===== src/rtl/ahb_pkg.sv =====
// Shared AHB-Lite definitions for the 4-slave decode/default-slave subsystem.
package ahb_pkg;

  typedef enum logic [1:0] {
    HTRANS_IDLE   = 2'b00,
    HTRANS_BUSY   = 2'b01,
    HTRANS_NONSEQ = 2'b10,
    HTRANS_SEQ    = 2'b11
  } htrans_e;

  typedef enum logic {
    HRESP_OKAY  = 1'b0,
    HRESP_ERROR = 1'b1
  } hresp_e;

  localparam int unsigned REGION_W    = 4;
  localparam int unsigned NUM_SLAVES  = 4;
  localparam int unsigned SLV_IDX_W   = 2;
  localparam int unsigned REGION_SLV0 = 0;
  localparam int unsigned REGION_LAST = 3;

  typedef enum logic [1:0] {
    DS_IDLE = 2'd0,
    DS_ERR1 = 2'd1,
    DS_ERR2 = 2'd2
  } ds_state_e;

  // One-hot select for a mapped slave index.
  function automatic logic [NUM_SLAVES-1:0] onehot_sel(input logic [SLV_IDX_W-1:0] idx);
    return NUM_SLAVES'(1) << idx;
  endfunction

endpackage


===== src/rtl/ahb_decode_ctrl_if.sv =====
// Bus-side signal bundle between the AHB master/mux fabric and the decode controller.
interface ahb_decode_ctrl_if
  import ahb_pkg::*;
#(
  parameter int unsigned ADDR_W   = 32,
  parameter int unsigned ERRCNT_W = 8
);

  logic [ADDR_W-1:0]     haddr;
  logic [1:0]            htrans;
  logic                  mux_hreadyout;
  logic                  mux_hresp;
  logic [NUM_SLAVES-1:0] hsel;
  logic [SLV_IDX_W-1:0]  mux_sel;
  logic                  hready;
  logic                  hresp;
  logic [ERRCNT_W-1:0]   err_count;

  modport master (
    output haddr, htrans, mux_hreadyout, mux_hresp,
    input  hsel, mux_sel, hready, hresp, err_count
  );

  modport slave (
    input  haddr, htrans, mux_hreadyout, mux_hresp,
    output hsel, mux_sel, hready, hresp, err_count
  );

endinterface


===== src/rtl/ahb_default_slave.sv =====
// Internal default slave: two-cycle ERROR sequencer plus saturating error counter.
module ahb_default_slave
  import ahb_pkg::*;
#(
  parameter int unsigned ERRCNT_W = 8
) (
  input  logic                hclk,
  input  logic                hreset,
  input  logic                start,
  output logic                busy_err1,
  output logic                err2,
  output logic [ERRCNT_W-1:0] err_count
);

  ds_state_e           r_state;
  ds_state_e           w_state_next;
  logic                w_enter_err1;
  logic [ERRCNT_W-1:0] r_err_count;

  always_ff @(posedge hclk or posedge hreset) begin
    if (hreset) r_state <= DS_IDLE;
    else        r_state <= w_state_next;
  end

  // ERR2 overlaps the next address phase, so a new unmapped access re-enters ERR1 directly.
  always_comb begin
    w_state_next = r_state;
    case (r_state)
      DS_IDLE: if (start) w_state_next = DS_ERR1;
      DS_ERR1: w_state_next = DS_ERR2;
      DS_ERR2: w_state_next = start ? DS_ERR1 : DS_IDLE;
      default: w_state_next = DS_IDLE;
    endcase
  end

  assign w_enter_err1 = (w_state_next == DS_ERR1) && (r_state != DS_ERR1);

  always_ff @(posedge hclk or posedge hreset) begin
    if (hreset) begin
      r_err_count <= '0;
    end else if (w_enter_err1 && (r_err_count != '1)) begin
      r_err_count <= r_err_count + ERRCNT_W'(1);
    end
  end

  assign busy_err1 = (r_state == DS_ERR1);
  assign err2      = (r_state == DS_ERR2);
  assign err_count = r_err_count;

endmodule


===== src/rtl/ahb_decode_ctrl.sv =====
// AHB-Lite address decoder, data-phase sequencer and HREADY/HRESP merge for 4 slaves.
module ahb_decode_ctrl
  import ahb_pkg::*;
#(
  parameter int unsigned ADDR_W   = 32,
  parameter int unsigned REGION_W = ahb_pkg::REGION_W,
  parameter int unsigned ERRCNT_W = 8
) (
  input  logic              hclk,
  input  logic              hreset,
  ahb_decode_ctrl_if.slave  bus
);

  logic [REGION_W-1:0]  w_region;
  logic                 w_mapped;
  logic                 w_active;
  logic                 w_accept;
  logic                 w_start;
  logic [SLV_IDX_W-1:0] r_mux_sel;
  logic                 r_dp_map;
  logic                 r_dp_def;
  logic                 w_busy_err1;
  logic                 w_err2;
  logic [ERRCNT_W-1:0]  w_err_count;

  assign w_region = bus.haddr[ADDR_W-1 -: REGION_W];
  assign w_mapped = (w_region >= REGION_W'(REGION_SLV0)) && (w_region <= REGION_W'(REGION_LAST));
  assign w_active = bus.htrans[1];
  assign w_accept = bus.hready;
  assign w_start  = w_accept & w_active & ~w_mapped;

  always_comb begin
    bus.hsel = '0;
    if (w_mapped) bus.hsel = onehot_sel(w_region[SLV_IDX_W-1:0]);
  end

  // Data-phase context; everything holds while the current data phase is stalled.
  always_ff @(posedge hclk or posedge hreset) begin
    if (hreset) begin
      r_mux_sel <= '0;
      r_dp_map  <= 1'b0;
      r_dp_def  <= 1'b0;
    end else if (w_accept) begin
      if (w_mapped) r_mux_sel <= w_region[SLV_IDX_W-1:0];
      r_dp_map <= w_active & w_mapped;
      r_dp_def <= w_start;
    end
  end

  ahb_default_slave #(
    .ERRCNT_W (ERRCNT_W)
  ) u_default_slave (
    .hclk      (hclk),
    .hreset    (hreset),
    .start     (w_start),
    .busy_err1 (w_busy_err1),
    .err2      (w_err2),
    .err_count (w_err_count)
  );

  // Default-slave ERROR phases win over the mux; idle/BUSY data phases get a local zero-wait OKAY.
  always_comb begin
    bus.hready = 1'b1;
    bus.hresp  = HRESP_OKAY;
    if (w_busy_err1) begin
      bus.hready = 1'b0;
      bus.hresp  = HRESP_ERROR;
    end else if (w_err2) begin
      bus.hready = 1'b1;
      bus.hresp  = HRESP_ERROR;
    end else if (r_dp_map && !r_dp_def) begin
      bus.hready = bus.mux_hreadyout;
      bus.hresp  = bus.mux_hresp;
    end
  end

  assign bus.mux_sel   = r_mux_sel;
  assign bus.err_count = w_err_count;

endmodule


===== src/flat_wrapper.sv =====
// flat-port wrapper written by rule: the top's interface ports become plain ports
module ahb_decode_ctrl_flat import ahb_pkg::*;
#(
  parameter int unsigned ADDR_W   = 32,
  parameter int unsigned REGION_W = ahb_pkg::REGION_W,
  parameter int unsigned ERRCNT_W = 8
)
  (hclk, hreset, bus_haddr, bus_htrans, bus_mux_hreadyout, bus_mux_hresp, bus_hsel, bus_mux_sel, bus_hready, bus_hresp, bus_err_count);
  ahb_decode_ctrl_if #(.ADDR_W(ADDR_W), .ERRCNT_W(ERRCNT_W)) bus_i ();
  input  logic hclk;
  input  logic hreset;
  input wire logic [$bits(bus_i.haddr)-1:0] bus_haddr;
  input wire logic [$bits(bus_i.htrans)-1:0] bus_htrans;
  input wire logic [$bits(bus_i.mux_hreadyout)-1:0] bus_mux_hreadyout;
  input wire logic [$bits(bus_i.mux_hresp)-1:0] bus_mux_hresp;
  output wire logic [$bits(bus_i.hsel)-1:0] bus_hsel;
  output wire logic [$bits(bus_i.mux_sel)-1:0] bus_mux_sel;
  output wire logic [$bits(bus_i.hready)-1:0] bus_hready;
  output wire logic [$bits(bus_i.hresp)-1:0] bus_hresp;
  output wire logic [$bits(bus_i.err_count)-1:0] bus_err_count;
  assign bus_i.haddr = bus_haddr;
  assign bus_i.htrans = bus_htrans;
  assign bus_i.mux_hreadyout = bus_mux_hreadyout;
  assign bus_i.mux_hresp = bus_mux_hresp;
  assign bus_hsel = bus_i.hsel;
  assign bus_mux_sel = bus_i.mux_sel;
  assign bus_hready = bus_i.hready;
  assign bus_hresp = bus_i.hresp;
  assign bus_err_count = bus_i.err_count;
  ahb_decode_ctrl #(.ADDR_W(ADDR_W), .REGION_W(REGION_W), .ERRCNT_W(ERRCNT_W)) u_core (.hclk(hclk), .hreset(hreset), .bus(bus_i));
endmodule

===== config.mk =====
export PLATFORM = asap7
export DESIGN_NAME = ahb_decode_ctrl_flat
export DESIGN_NICKNAME = d
export VERILOG_FILES = /design/src/rtl/ahb_pkg.sv /design/src/rtl/ahb_decode_ctrl_if.sv /design/src/rtl/ahb_default_slave.sv /design/src/rtl/ahb_decode_ctrl.sv /design/src/flat_wrapper.sv
export SDC_FILE = /design/constraint.sdc
export NUM_CORES = 1
export LEC_CHECK = 0
export BUFFER_PORTS_ARGS = -buffer_cell BUFx2_ASAP7_75t_R
export CORE_MARGIN = 1
export CORE_UTILIZATION = 40
export CORNER = BC
export CTS_CLUSTER_DIAMETER = 20
export DETAILED_ROUTE_END_ITERATION = 6
export GPL_TIMING_DRIVEN = 0
export PLACE_DENSITY = 0.73
export SLEW_MARGIN = 0
export SYNTH_ARGS = -nofsm -noshare
export SYNTH_HDL_FRONTEND = slang
export SYNTH_HIERARCHICAL = 1
export SYNTH_MINIMUM_KEEP_SIZE = 0
export SYNTH_SLANG_ARGS = --single-unit

===== constraint.sdc =====
# times in ps, capacitances in fF
create_clock -name hclk -period 220 [get_ports hclk]
set_input_delay 55 -clock hclk [delete_from_list [all_inputs] [get_ports hclk]]
set_output_delay 55 -clock hclk [all_outputs]
set_load 0.5 [all_outputs]

==> results of run 1 <==
-- kinds of logic (layout without fill, tap and decap cells) --
logic type / count (synthesis) / in the layout / share of synthesized area [%]
compound gates: 14 / 14 / 14.36
xor+xnor: 4 / 4 / 5.897
buf+inv: 22 / 58 / 9.872
flops: 14 / 14 / 46.67
other cells: 2 / 14 / 0.7692
simple gates: 26 / 26 / 22.44
-- critical path, cell delays in order, from the launching register on --
cell and delay, ps:
DFFASRHQNx1_ASAP7_75t_R 47, INVx2_ASAP7_75t_R 9, NOR2x1_ASAP7_75t_R 11, NOR2x1_ASAP7_75t_R 10
AO31x2_ASAP7_75t_R 20, INVx4_ASAP7_75t_R 6, AND3x4_ASAP7_75t_R 19, NAND2x2_ASAP7_75t_R 6
OR4x2_ASAP7_75t_R 35, OR4x1_ASAP7_75t_R 32, XNOR2x1_ASAP7_75t_R 10
-- Yosys cell counts --
| cell type | number | area share (%) |
|---|---|---|
| AND2x2_ASAP7_75t_R | 1 | 0.77 |
| AND3x1_ASAP7_75t_R | 5 | 3.8 |
| AO21x1_ASAP7_75t_R | 1 | 0.77 |
| AO31x2_ASAP7_75t_R | 1 | 2.1 |
| AO32x1_ASAP7_75t_R | 1 | 1.0 |
| AOI21x1_ASAP7_75t_R | 2 | 2.1 |
| BUFx6f_ASAP7_75t_R | 1 | 1.3 |
| DFFASRHQNx1_ASAP7_75t_R | 14 | 47 |
| INVx1_ASAP7_75t_R | 19 | 7.3 |
| INVx2_ASAP7_75t_R | 1 | 0.51 |
| INVx4_ASAP7_75t_R | 1 | 0.77 |
| NAND2x2_ASAP7_75t_R | 1 | 1.3 |
| NOR2x1_ASAP7_75t_R | 6 | 4.6 |
| NOR2x2_ASAP7_75t_R | 1 | 1.3 |
| OA21x2_ASAP7_75t_R | 6 | 5.4 |
| OAI21x1_ASAP7_75t_R | 3 | 3.1 |
| OR2x2_ASAP7_75t_R | 2 | 1.5 |
| OR3x1_ASAP7_75t_R | 3 | 2.3 |
| OR3x2_ASAP7_75t_R | 1 | 0.90 |
| OR3x4_ASAP7_75t_R | 1 | 1.2 |
| OR4x1_ASAP7_75t_R | 3 | 2.7 |
| OR4x2_ASAP7_75t_R | 2 | 2.1 |
| TIEHIx1_ASAP7_75t_R | 2 | 0.77 |
| XNOR2x1_ASAP7_75t_R | 2 | 3.1 |
| XNOR2x2_ASAP7_75t_R | 2 | 2.8 |
-- worst max path at each step --
stage                                       from                                  end  slack (ps)  cells after the start
2_1_floorplan  u_core/u_default_slave/r_state[0]  u_core/u_default_slave/err_count[5]          -7                      9
3_3_place_gp   u_core/u_default_slave/r_state[0]  u_core/u_default_slave/err_count[5]         -17                      9
3_5_place_dp   u_core/u_default_slave/r_state[0]  u_core/u_default_slave/err_count[5]         -18                      9
4_1_cts        u_core/u_default_slave/r_state[0]  u_core/u_default_slave/err_count[5]          -4                     10
5_1_grt        u_core/u_default_slave/r_state[0]                           bus_hready          -4                      7
6_report       u_core/u_default_slave/r_state[0]  u_core/u_default_slave/err_count[5]         0.8                     10
-- per-stage QoR --
stage | utilization, % | cell area (um^2) | setup TNS [ps] | setup WS, ps
after global routing | 59.13 | 16.05 | -10.13 | -4.013
after detailed placement | 54.78 | 14.87 | -53.82 | -18.48
after global placement | 54.78 | 14.87 | -46.52 | -16.54
after floorplan | - | 12.01 | -13.96 | -7.489
final | 59.13 | 16.05 | 0 | 0.8192
after CTS | 58.43 | 15.86 | -4.076 | -3.551
-- area by class of cell --
type	instances	area share (%)
Timing Repair Buffer	32	15.26
Multi-Input combinational cell	44	31.34
Tap cell	38	6.903
Clock buffer	4	2.452
Tie cell	14	3.815
Buffer	1	0.9083
Inverter	21	6.267
Sequential cell	14	33.06
-- sequential cells by signal (all words and copies together) (netlist names) --
name / flops
u_core/bus.mux_sel: 2
u_core/r_dp_map: 1
u_core/r_dp_def: 1
u_core/u_default_slave/r_state: 2
u_core/u_default_slave/err_count: 8
-- per-layer routing --
layer,GRT usage (%),vias to the layer above,wire [um]
M5,3.621,0,17
M3,10.66,43,102
M2,9.280,431,65
M1,-,338,-
M7,0,-,0
M4,1.932,22,15
M6,0,0,0
-- what timing repair did --
item	4_1_cts	5_1_grt
endpoints found under the hold margin	0	0
pin swaps	4	3
gates resized for setup	2	1
gates cloned	0	0
endpoints found under the setup margin	5	5
setup buffers	6	2
-- power groups by stage --
stage | sequential, mW | clock, mW | combinational [mW]
floorplan | 0.165 | 0 | 0.126
global placement | 0.169 | 0 | 0.170
detailed placement | 0.170 | 0 | 0.171
CTS | 0.167 | 0.0703 | 0.185
global route | 0.170 | 0.0731 | 0.197
finish | 0.167 | 0.0699 | 0.187
==> results by stage, run 1 <==
Run status:
- The run finished with clean final reports.

STA:
- The worst hold slack is 23.08 ps.
- Setup violations remaining at the end of the flow were counted as 0.
- The count of endpoints failing hold in the final timing report was 0.
- The count of final max-slew check failures came to 0.
- The maximum clock skew at final layout is 2.055 ps.
- For the pin with the worst max-slew slack, the measured transition is 63.26 ps.
- Setup repair after global routing could not meet its margin everywhere.
- Counting I/O delays and the setup requirement, the final critical path takes 219.2 ps.
- The highest achievable clock rate is 4562 MHz.
- The part of the cycle the worst path needs is 99.63%.
- Measured against its own limit, the worst slew margin works out to 80.23%.

Finish:
- The layout has 160 filler cells.
- The post-route non-filler standard cell count is 168.
- Leaving out fill and tap cells, the most frequent cells in the layout are BUFx2_ASAP7_75t_R, INVx1_ASAP7_75t_R, DFFASRHQNx1_ASAP7_75t_R, TIEHIx1_ASAP7_75t_R, BUFx3_ASAP7_75t_R.
- The repair_antennas step left the layout with diodes totalling 0.
- The post-synthesis to final-layout area growth is 41.16%.
- Cells with a size suffix above 1 make up 46.15% of the layout.
- In the final design database the tool counted 169 nets.
- The footprint of the flip-flops and latches is 5.307 um^2.
- The multi-input combinational cells in the finished layout cover a total of 5.030 um^2.
- The library cell used most frequently in the layout, excluding fill and tap cells, is BUFx2_ASAP7_75t_R.

Synthesis:
- The area of the mapped netlist is 11.37 um^2.
- In this run, synthesis produced a sequential element count of 14.
- After technology mapping, the gate count stands at 82.
- The mean instance size in the synthesized netlist is 0.1387 um^2.
- The netlist uses 25 different library cells.
- The share of the Yosys chip area taken by registers is 46.67%.
- During synthesis, Yosys emitted a total of 34 warnings.

Critical path:
- The critical path class is reg2reg.
- The data arrival time of the critical path is 238 ps.
- The setup slack of the worst register-to-register path is 0.8 ps.
- Of all nets on the critical path, the largest fanout is 6.
- The type of destination of the critical path is a register.
- In this run the critical register-to-register path is captured at u_core/u_default_slave/err_count[5].
- The worst register-to-register path begins at u_core/u_default_slave/r_state[0].
- The required time of the worst setup path is 239 ps.
- Counting cells, the worst reg-to-reg path comes to 10.
- STA classifies the critical path startpoint as a register.

Clock network:
- The longest clock path from root to sink contains 2 buffers.
- The clock root buffer is BUFx2_ASAP7_75t_R.
- Clock-pin slew was measured on the worst setup and hold paths at 19 ps.
- The cts-stage hold buffer count is 0.
- CTS built an H-tree with a depth of 1.
- The number of buffers inserted during clock tree synthesis is 3.
- The source-to-sink clock delay at the later pin of the worst-skew pair is 31 ps.
- The total number of clock tree sinks is 14.
- TritonCTS built the clock tree.

Floorplan:
- From bottom edge to top edge, the die measures 7.332 um.
- The effective utilization at floorplan is 41.89%.
- The count of pins on the block boundary is 54.
- The overall die width is 7.332 um.
- The full die area is 53.76 um^2.
- The placeable core region is 27.15 um^2.
- The floorplan has 19 rows.

Power and ir drop:
- The net switching power of the design is 0.1433 mW.
- Overall power consumption after layout is estimated at 0.4238 mW.
- In this run, flip-flops and latches consume 39.3% of the power.
- Internal power comes to 0.2806 mW.
- The net switching share of the total power is 33.80%.
- Power spread over the standard cell area amounts to 26400 mW/mm^2.
- The share of total power dissipated in combinational logic is 44.2%.
- The total leakage power is 8.503 nW.
- The share of total power dissipated in the clock network is 16.5%.
- IR analysis of the VDD net gives a maximum drop of 9066 uV.

Global route:
- The wire length of the first global-routing pass is 339 um.
- For this run the aggregate overflow at the end of global routing stands at 0.
- The via count of the first global-routing pass is 846.
- Entering global routing, the biggest net connects 11 pins.
- Across every metal layer, demand over resource in global routing totals 5.174%.

Routing:
- The detailed router finished its first iteration with 20 violations.
- Summing over every cut layer, the via total after detailed routing is 834.
- The count of nets left with antenna violations after detail routing is 0.
- Wires add up to 201 um.
- The number of design rule violations left after detail routing is 0.
- The first detailed-routing pass ran for 2 iterations.
- After detailed routing, the average wire length per cell comes to 1.196 um.
- Dividing the detail-routed via count by the number of cells gives 4.964.

Min path:
- The tightest min-delay check is of the in2async type.

Placed design:
- The global placer's final weighted congestion is 0.4781.
- The HPWL after detailed placement is 163.7 um.
- The count of buffers added on input and output ports is 24.
- The number of placed instances with taps included is 156.

Run:
- Max-cap violations in this run came to 0.
(Power assumes the default switching activity.)
==> run 2, diff against run 1 <==
SETUP_SLACK_MARGIN = 15.0   (was default)
==> run 2 against run 1 <==
Against the previous run:
- the run now ends with negative setup slack unresolved
- worst setup slack worse by 11 ps
- hold slack improved by 1.8 ps
- critical path type unchanged
- sequential share of layout area increased by 0.49 points
- routed wire length fell by 2.5%
- largest power group unchanged
- clock-buffer cell count is 1 lower
- fmax fell by 4.9%
- non-clock buffer count down 1
==> results by stage, run 2 (same netlist as run 1, synthesis figures left out) <==
Critical path:
- By instance count, the cell type seen most on the critical path is NOR2x1_ASAP7_75t_R.
- On the critical path, the stage with the largest delay is an instance of DFFASRHQNx1_ASAP7_75t_R.
- The critical path buffer and inverter count is 2 (unchanged).
- The worst setup path is captured at a register.
- The delay of the slowest cell on the worst path was 53 ps (+5 ps).
- The worst setup path is launched from a register.
- In this design, the largest share of critical-path delay is due to simple AND/OR/NAND/NOR gates.
- The top fanout value on the critical path is 6 (unchanged).
- The required time of the worst setup path is 237 ps (-3 ps).
- The critical path is of the reg2reg type.
- The data arrival time of the critical path came to 247 ps (+9 ps).
- The critical path goes through INVx2 -> NOR2x1 -> NOR2x1 -> AO31x2 -> INVx4 -> AND3x4 -> NAND2x2 -> OR4x2 -> OR4x1 -> XNOR2x1.

Floorplan:
- The full die area is 53.76 um^2 (unchanged).
- The overall die width is 7.332 um (unchanged).
- The effective utilization at floorplan came to 41.89% (unchanged).
- The height of the chip was 7.332 um (unchanged).
- The row count is 19 (unchanged).
- The placeable core region came to 27.15 um^2 (unchanged).
- The count of pins on the block boundary is 54 (unchanged).

Finish:
- The number of antenna repair diodes is 0 (unchanged).
- The layout cell share with drive strength beyond 1 is 45.31% (-0.84 points).
- The multi-input combinational cell area is 5.030 um^2 (unchanged).
- The post-route non-filler standard cell count is 166 (-1.2%).
- The net count of the finished layout is 168 (-0.59%).
- Relative to the synthesized area, the layout overhead comes to 39.11%.
- The most common cell after layout, fill and taps aside is BUFx2_ASAP7_75t_R.
- The utilization of the core after routing is 58.27% (-0.86 points).
- The library cells used most frequently in the layout, excluding fill and tap cells, are BUFx2_ASAP7_75t_R, INVx1_ASAP7_75t_R, DFFASRHQNx1_ASAP7_75t_R, TIEHIx1_ASAP7_75t_R, BUFx3_ASAP7_75t_R.
- The footprint of the flip-flops and latches is 5.307 um^2 (unchanged).
- The number of flip-flops under the largest register name is 8 (unchanged).
- The number of inserted filler cells in the final layout is 149 (-6.9%).

Power and ir drop:
- The total leakage power was 8.282 nW (-2.6%).
- The largest vdd supply drop is 10440 uV (+15%).
- The power per standard cell area was 25420 mW/mm^2 (-3.7%).

Clock network:
- The clock tree from TritonCTS is done.
- The cell sitting at the root of the clock tree is a BUFx2_ASAP7_75t_R.
- The clock-pin transition on the worst setup and hold timing paths came to 18 ps (about the same).
- The number of buffers inserted during clock tree synthesis came to 3 (unchanged).
- The number of H-tree branching levels is 1 (unchanged).
- The total number of clock tree sinks is 14 (unchanged).
- The source-to-sink clock delay at the later pin of the worst-skew pair is 30 ps (about the same).
- The number of buffers between clock root and the deepest sink is 2 (unchanged).

STA:
- The maximum clock skew at final layout was 2.468 ps (+0.4132 ps).
- The worst max-slew margin expressed relative to the limit is 81.11% (+0.88 points).
- The number of setup violations in the final report is 5 (+5).
- The clock period minus worst slack is 230.5 ps (+11.30 ps).
- The count of endpoints failing hold in the final timing report is 0 (unchanged).
- The pin slew with the least headroom to its limit is 60.45 ps (-2.810 ps).
- The count of final max-slew check failures is 0 (unchanged).
- The highest achievable clock rate was 4339 MHz (-4.9%).
- The part of the cycle the worst path needs is 104.8% (+5.1 points).
- Setup repair after global routing could not meet its margin everywhere.
- The final worst slack was -10.48 ps (-11.30 ps).

Global route:
- The largest net degree at the start of global routing is 11 (unchanged).
- The sum of overflow across all layers after global routing is 0 (unchanged).
- The via count of the first global-routing pass came to 824 (-2.6%).
- The wire length of the first global-routing pass is 323 um (-4.7%).
- The global routing usage summed across all routing layers is 4.779% (-0.39 points).

Routing:
- The via count normalized by instance count came to 4.916 (-0.98%).
- The number of design rule violations left after detail routing is 0 (unchanged).
- The sum of routed wire length over all layers is 196 um (-2.5%).
- The total number of vias is 816 (-2.2%).
- The count of TritonRoute iterations in the first routing pass is 2 (unchanged).
- The number of DRC violations after detailed-routing iteration 0 is 4 (-80%).
- The count of nets left with antenna violations after detail routing is 0 (unchanged).
- The average routed wire per standard cell was 1.181 um (-1.3%).

Placed design:
- The number of buffers inserted by port buffering is 24 (unchanged).
- The HPWL after detailed placement is 161.5 um (-1.3%).
- The number of placed instances with taps included was 156 (unchanged).
- The global placer's final weighted congestion is 0.4667 (-2.4%).

Min path:
- The worst hold path belongs to the class in2async.

Run status:
- The final reports fail on negative setup slack.
- The run finished, with violations left.

Run:
- The number of max-cap violations is 0 (unchanged).
run 2: changes by cell type in the layout (fill, tap and decap cells not counted):
cell	delta
BUFx2_ASAP7_75t_R	-2
BUFx3_ASAP7_75t_R	+1
BUFx8_ASAP7_75t_R	-1
run 2: final cells by class:
type / count / area share, %
Sequential cell: 14 / 33.55
Tie cell: 14 / 3.871
Multi-Input combinational cell: 44 / 31.80
Timing Repair Buffer: 31 / 15.12
Buffer: 1 / 0.9217
Clock buffer: 3 / 1.382
Inverter: 21 / 6.359
Tap cell: 38 / 7.005
run 2: per-stage QoR:
step           area (um^2)  hold WS (ps)  setup slack [ps]  TNS [ps]  total power, mW
2_1_floorplan        12.01         42.85            -7.489    -13.96           0.2910
3_3_place_gp         14.87         45.28            -16.51    -45.22           0.3383
3_5_place_dp         14.87         46.74            -18.56    -54.26           0.3419
4_1_cts              15.53         24.39            -13.71    -44.71           0.3983
5_1_grt              15.82         24.55            -16.21    -61.78           0.4173
6_report             15.82         24.88            -10.48    -34.27           0.4022
run 2: worst paths after layout:
path / start / end / slack, ps / cells past startpoint
max in group asynchronous: hreset / u_core/u_default_slave/err_count[2] / 171 / 2
max: u_core/u_default_slave/r_state[0] / u_core/u_default_slave/err_count[5] / -10 / 10
min in group hclk: bus_htrans[1] / u_core/r_dp_def / 40 / 2
min: hreset / u_core/bus.mux_sel[0] / 25 / 2
max reg2reg: u_core/u_default_slave/r_state[0] / u_core/u_default_slave/err_count[5] / -10 / 10
min reg2reg: u_core/u_default_slave/err_count[2] / u_core/u_default_slave/err_count[2] / 47 / 1
run 2: metal layers:
layer / part of all wire, % / GRT usage (%) / wire length [um] / vias up
M7: 0 / 0 / 0 / -
M6: 0 / 0 / 0 / 0
M5: 7.7 / 3.292 / 15 / 0
M4: 7.1 / 1.771 / 14 / 16
M3: 49 / 9.063 / 96 / 43
M2: 36 / 9.577 / 70 / 424
M1: - / - / - / 333
run 2: report_power, final:
part | internal [mW] | switching [mW] | total [mW] | leakage (nW)
Clock | 0.0185 | 0.0281 | 0.0466 | 0.130
Sequential | 0.132 | 0.0355 | 0.168 | 1.64
Combinational | 0.111 | 0.0771 | 0.188 | 6.52
Total | 0.262 | 0.141 | 0.402 | 8.28
run 2: timing repair:
action / 4_1_cts / 5_1_grt
setup buffers: 4 / 3
endpoints found under the setup margin: 9 / 7
hold buffers: 0 / 0
resized for setup: 3 / 2
pin swaps: 1 / 4
run 2: worst register-to-register path: stages (launching register included):
cell and delay, ps:
DFFASRHQNx1_ASAP7_75t_R 53, INVx2_ASAP7_75t_R 11, NOR2x1_ASAP7_75t_R 12, NOR2x1_ASAP7_75t_R 11, AO31x2_ASAP7_75t_R 20, INVx4_ASAP7_75t_R 7
AND3x4_ASAP7_75t_R 19, NAND2x2_ASAP7_75t_R 6, OR4x2_ASAP7_75t_R 36, OR4x1_ASAP7_75t_R 33, XNOR2x1_ASAP7_75t_R 10
==> run 3, diff against run 2 <==
SKIP_CTS_REPAIR_TIMING = 1   (was default)
==> run 3 against run 2 <==
Against the previous run:
- the run still ends with negative setup slack unresolved
- largest cell class unchanged
- combinational power decreased by 2%
- clock power about the same
- first-iteration DRC count increased by 100%
- core utilization decreased by 0.38 points
- clock skew decreased by 0.68 ps
- non-clock buffer count decreased by 1
- sequential power about the same
- routed wire length decreased by 2.0%
- worst setup slack got worse by 4.6 ps
- critical endpoint unchanged
- critical path depth unchanged
- total power decreased by 0.88%
==> results by stage, run 3 (same netlist as run 1, synthesis figures left out) <==
Routing:
- The count of TritonRoute iterations in the first routing pass is 2 (unchanged).
- The number of DRC violations after detailed-routing iteration 0 came to 8 (+4).
- The sum of routed wire length over all layers is 192 um (-2.0%).
- The number of design rule violations left after detail routing is 0 (unchanged).
- The average routed wire per standard cell is 1.164 um (-1.4%).
- The total number of vias is 814 (-0.25%).
- The via count normalized by instance count is 4.933 (+0.36%).
- The count of nets left with antenna violations after detail routing was 0 (unchanged).

Floorplan:
- The effective utilization at floorplan came to 41.89% (unchanged).
- The row count is 19 (unchanged).
- The full die area is 53.76 um^2 (unchanged).
- The count of pins on the block boundary is 54 (unchanged).
- The placeable core region is 27.15 um^2 (unchanged).
- The overall die width was 7.332 um (unchanged).
- The height of the chip is 7.332 um (unchanged).

Finish:
- The area growth from synthesis to layout is 38.21%.
- The library cells used most frequently in the layout, excluding fill and tap cells, are BUFx2_ASAP7_75t_R, INVx1_ASAP7_75t_R, DFFASRHQNx1_ASAP7_75t_R, TIEHIx1_ASAP7_75t_R, BUFx3_ASAP7_75t_R.
- The number of antenna repair diodes was 0 (unchanged).
- The utilization of the core after routing came to 57.89% (-0.38 points).
- The most common cell after layout, fill and taps aside is BUFx2_ASAP7_75t_R.
- The post-route non-filler standard cell count is 165 (-0.60%).
- The number of inserted filler cells in the final layout is 148 (-0.67%).
- The number of flip-flops under the largest register name is 8 (unchanged).
- The layout cell share with drive strength beyond 1 is 44.88% (-0.43 points).
- The net count of the finished layout came to 167 (-0.60%).

Critical path:
- The required time of the worst setup path is 237 ps (about the same).
- The type of destination of the critical path is a register.
- The startpoint type of the worst setup path is a register.
- The data arrival time of the critical path is 252 ps (+5 ps).
- The worst setup path is of the reg2reg kind.
- The top fanout value on the critical path was 6 (unchanged).

Power and ir drop:
- The clock group share of total power is 11.8% (+0.2 points).
- The largest vdd supply drop is 9761 uV (-6.5%).
- The net switching share of the total power is 35.10% (+0.15 points).
- The design internal power came to 0.2587 mW (-1.1%).
- The power per standard cell area is 25360 mW/mm^2 (-0.23%).
- The total leakage power is 8.156 nW (-1.5%).
- The overall power after layout came to 0.3987 mW (-0.88%).
- The net switching power of the design is 0.1399 mW (-0.47%).
- The combinational group share of total power is 46.2% (-0.5 points).
- The sequential fraction of design power is 42.1% (+0.4 points).

Min path:
- The type of the most critical hold path is in2async.

Global route:
- The largest net degree at the start of global routing was 11 (unchanged).
- The via count of the first global-routing pass is 805 (-2.3%).
- The global routing usage summed across all routing layers is 4.709% (-0.070 points).
- The wire length of the first global-routing pass is 318 um (-1.5%).
- The sum of overflow across all layers after global routing is 0 (unchanged).

Clock network:
- The number of buffers inserted during clock tree synthesis is 3 (unchanged).
- The clock tree from TritonCTS is done.
- The source-to-sink clock delay at the later pin of the worst-skew pair is 30 ps (about the same).
- The total number of clock tree sinks came to 14 (unchanged).
- The number of H-tree branching levels is 1 (unchanged).
- The clock root buffer is BUFx2_ASAP7_75t_R.
- The clock-pin transition on the worst setup and hold timing paths is 17 ps (about the same).
- The number of buffers between clock root and the deepest sink is 2 (unchanged).

STA:
- The part of the cycle the worst path needs is 106.9% (+2.1 points).
- The number of setup violations in the final report came to 4 (-1).
- The worst max-slew margin expressed relative to the limit is 81.08% (about the same).
- The setup TNS is -48.00 ps (-13.73 ps).
- The count of final max-slew check failures was 0 (unchanged).
- The maximum clock skew at final layout came to 1.791 ps (-0.6768 ps).
- The clock period minus worst slack came to 235.1 ps (+4.608 ps).
- The count of endpoints failing hold in the final timing report is 0 (unchanged).
- The highest achievable clock rate is 4254 MHz (-2.0%).
- Setup repair after global routing could not meet its margin everywhere.
- The pin slew with the least headroom to its limit is 60.54 ps (+0.09537 ps).
- The final worst slack is -15.09 ps (-4.608 ps).

Placed design:
- The global placer's final weighted congestion was 0.4667 (unchanged).
- The worst setup timing slack at the placement stage is -18.56 ps (unchanged).
- The number of placed instances with taps included is 156 (unchanged).
- The HPWL after detailed placement is 161.5 um (unchanged).
- The number of buffers inserted by port buffering is 24 (unchanged).

Run:
- The number of max-cap violations came to 0 (unchanged).

Run status:
- The flow ran to the end, but the final reports show violations.
- The final reports fail on negative setup slack.
## run 3: cell count changes in the layout (fill, tap and decap cells not counted)
cell	before	now
BUFx2_ASAP7_75t_R	25	26
BUFx3_ASAP7_75t_R	9	7
## run 3: cell type report
cell class,count,area [um^2],share of cell area [%]
tie,14,0.6124,3.896
tap,38,1.108,7.050
buffer,1,0.1458,0.9276
sequential,14,5.307,33.77
timing repair buffer,30,2.289,14.56
multi-input combinational,44,5.030,32.00
inverter,21,1.006,6.401
clock buffer,3,0.2187,1.391
## run 3: final timing paths
| check | start | cells past startpoint | slack, ps | endpoint |
|---|---|---|---|---|
| worst min register to register | u_core/u_default_slave/err_count[7] | 1 | 47 | u_core/u_default_slave/err_count[7] |
| max in group asynchronous | hreset | 2 | 171 | u_core/u_default_slave/err_count[5] |
| worst max register to register | u_core/u_default_slave/r_state[0] | 10 | -15 | u_core/u_default_slave/err_count[5] |
| worst min-delay path | hreset | 2 | 25 | u_core/bus.mux_sel[0] |
| min in group hclk | bus_htrans[1] | 2 | 41 | u_core/r_dp_def |
| worst max-delay path | u_core/u_default_slave/r_state[0] | 10 | -15 | u_core/u_default_slave/err_count[5] |
## run 3: per-stage QoR
stage / cell area, um^2 / hold slack [ps]
floorplan: 12.01 / 42.85
global placement: 14.87 / 45.28
detailed placement: 14.87 / 46.74
CTS: 15.09 / 24.39
global route: 15.72 / 24.58
finish: 15.72 / 25.23
## run 3: layer usage
metal	routed length [um]	share of wire [%]	up-vias	track usage, %
M1	-	-	331	-
M2	68	35	429	9.280
M3	93	48	38	9.002
M4	14	7.3	16	1.771
M5	15	7.8	0	3.292
M6	0	0	0	0
M7	0	0	-	0
## run 3: power by group through the flow
stage	Clock (mW)	Sequential [mW]	Combinational [mW]
after CTS	0.0483	0.167	0.172
after detailed placement	0	0.170	0.172
after floorplan	0	0.165	0.126
after global placement	0	0.168	0.170
final	0.0469	0.168	0.184
after global routing	0.0502	0.170	0.193
## run 3: critical path: stages (launching register included)
cell and delay (ps):
DFFASRHQNx1_ASAP7_75t_R 52, INVx2_ASAP7_75t_R 11, NOR2x1_ASAP7_75t_R 11, NOR2x1_ASAP7_75t_R 11
AO31x2_ASAP7_75t_R 21, INVx4_ASAP7_75t_R 7, AND3x4_ASAP7_75t_R 19, NAND2x2_ASAP7_75t_R 6
OR4x2_ASAP7_75t_R 39, OR4x1_ASAP7_75t_R 32, XNOR2x1_ASAP7_75t_R 10
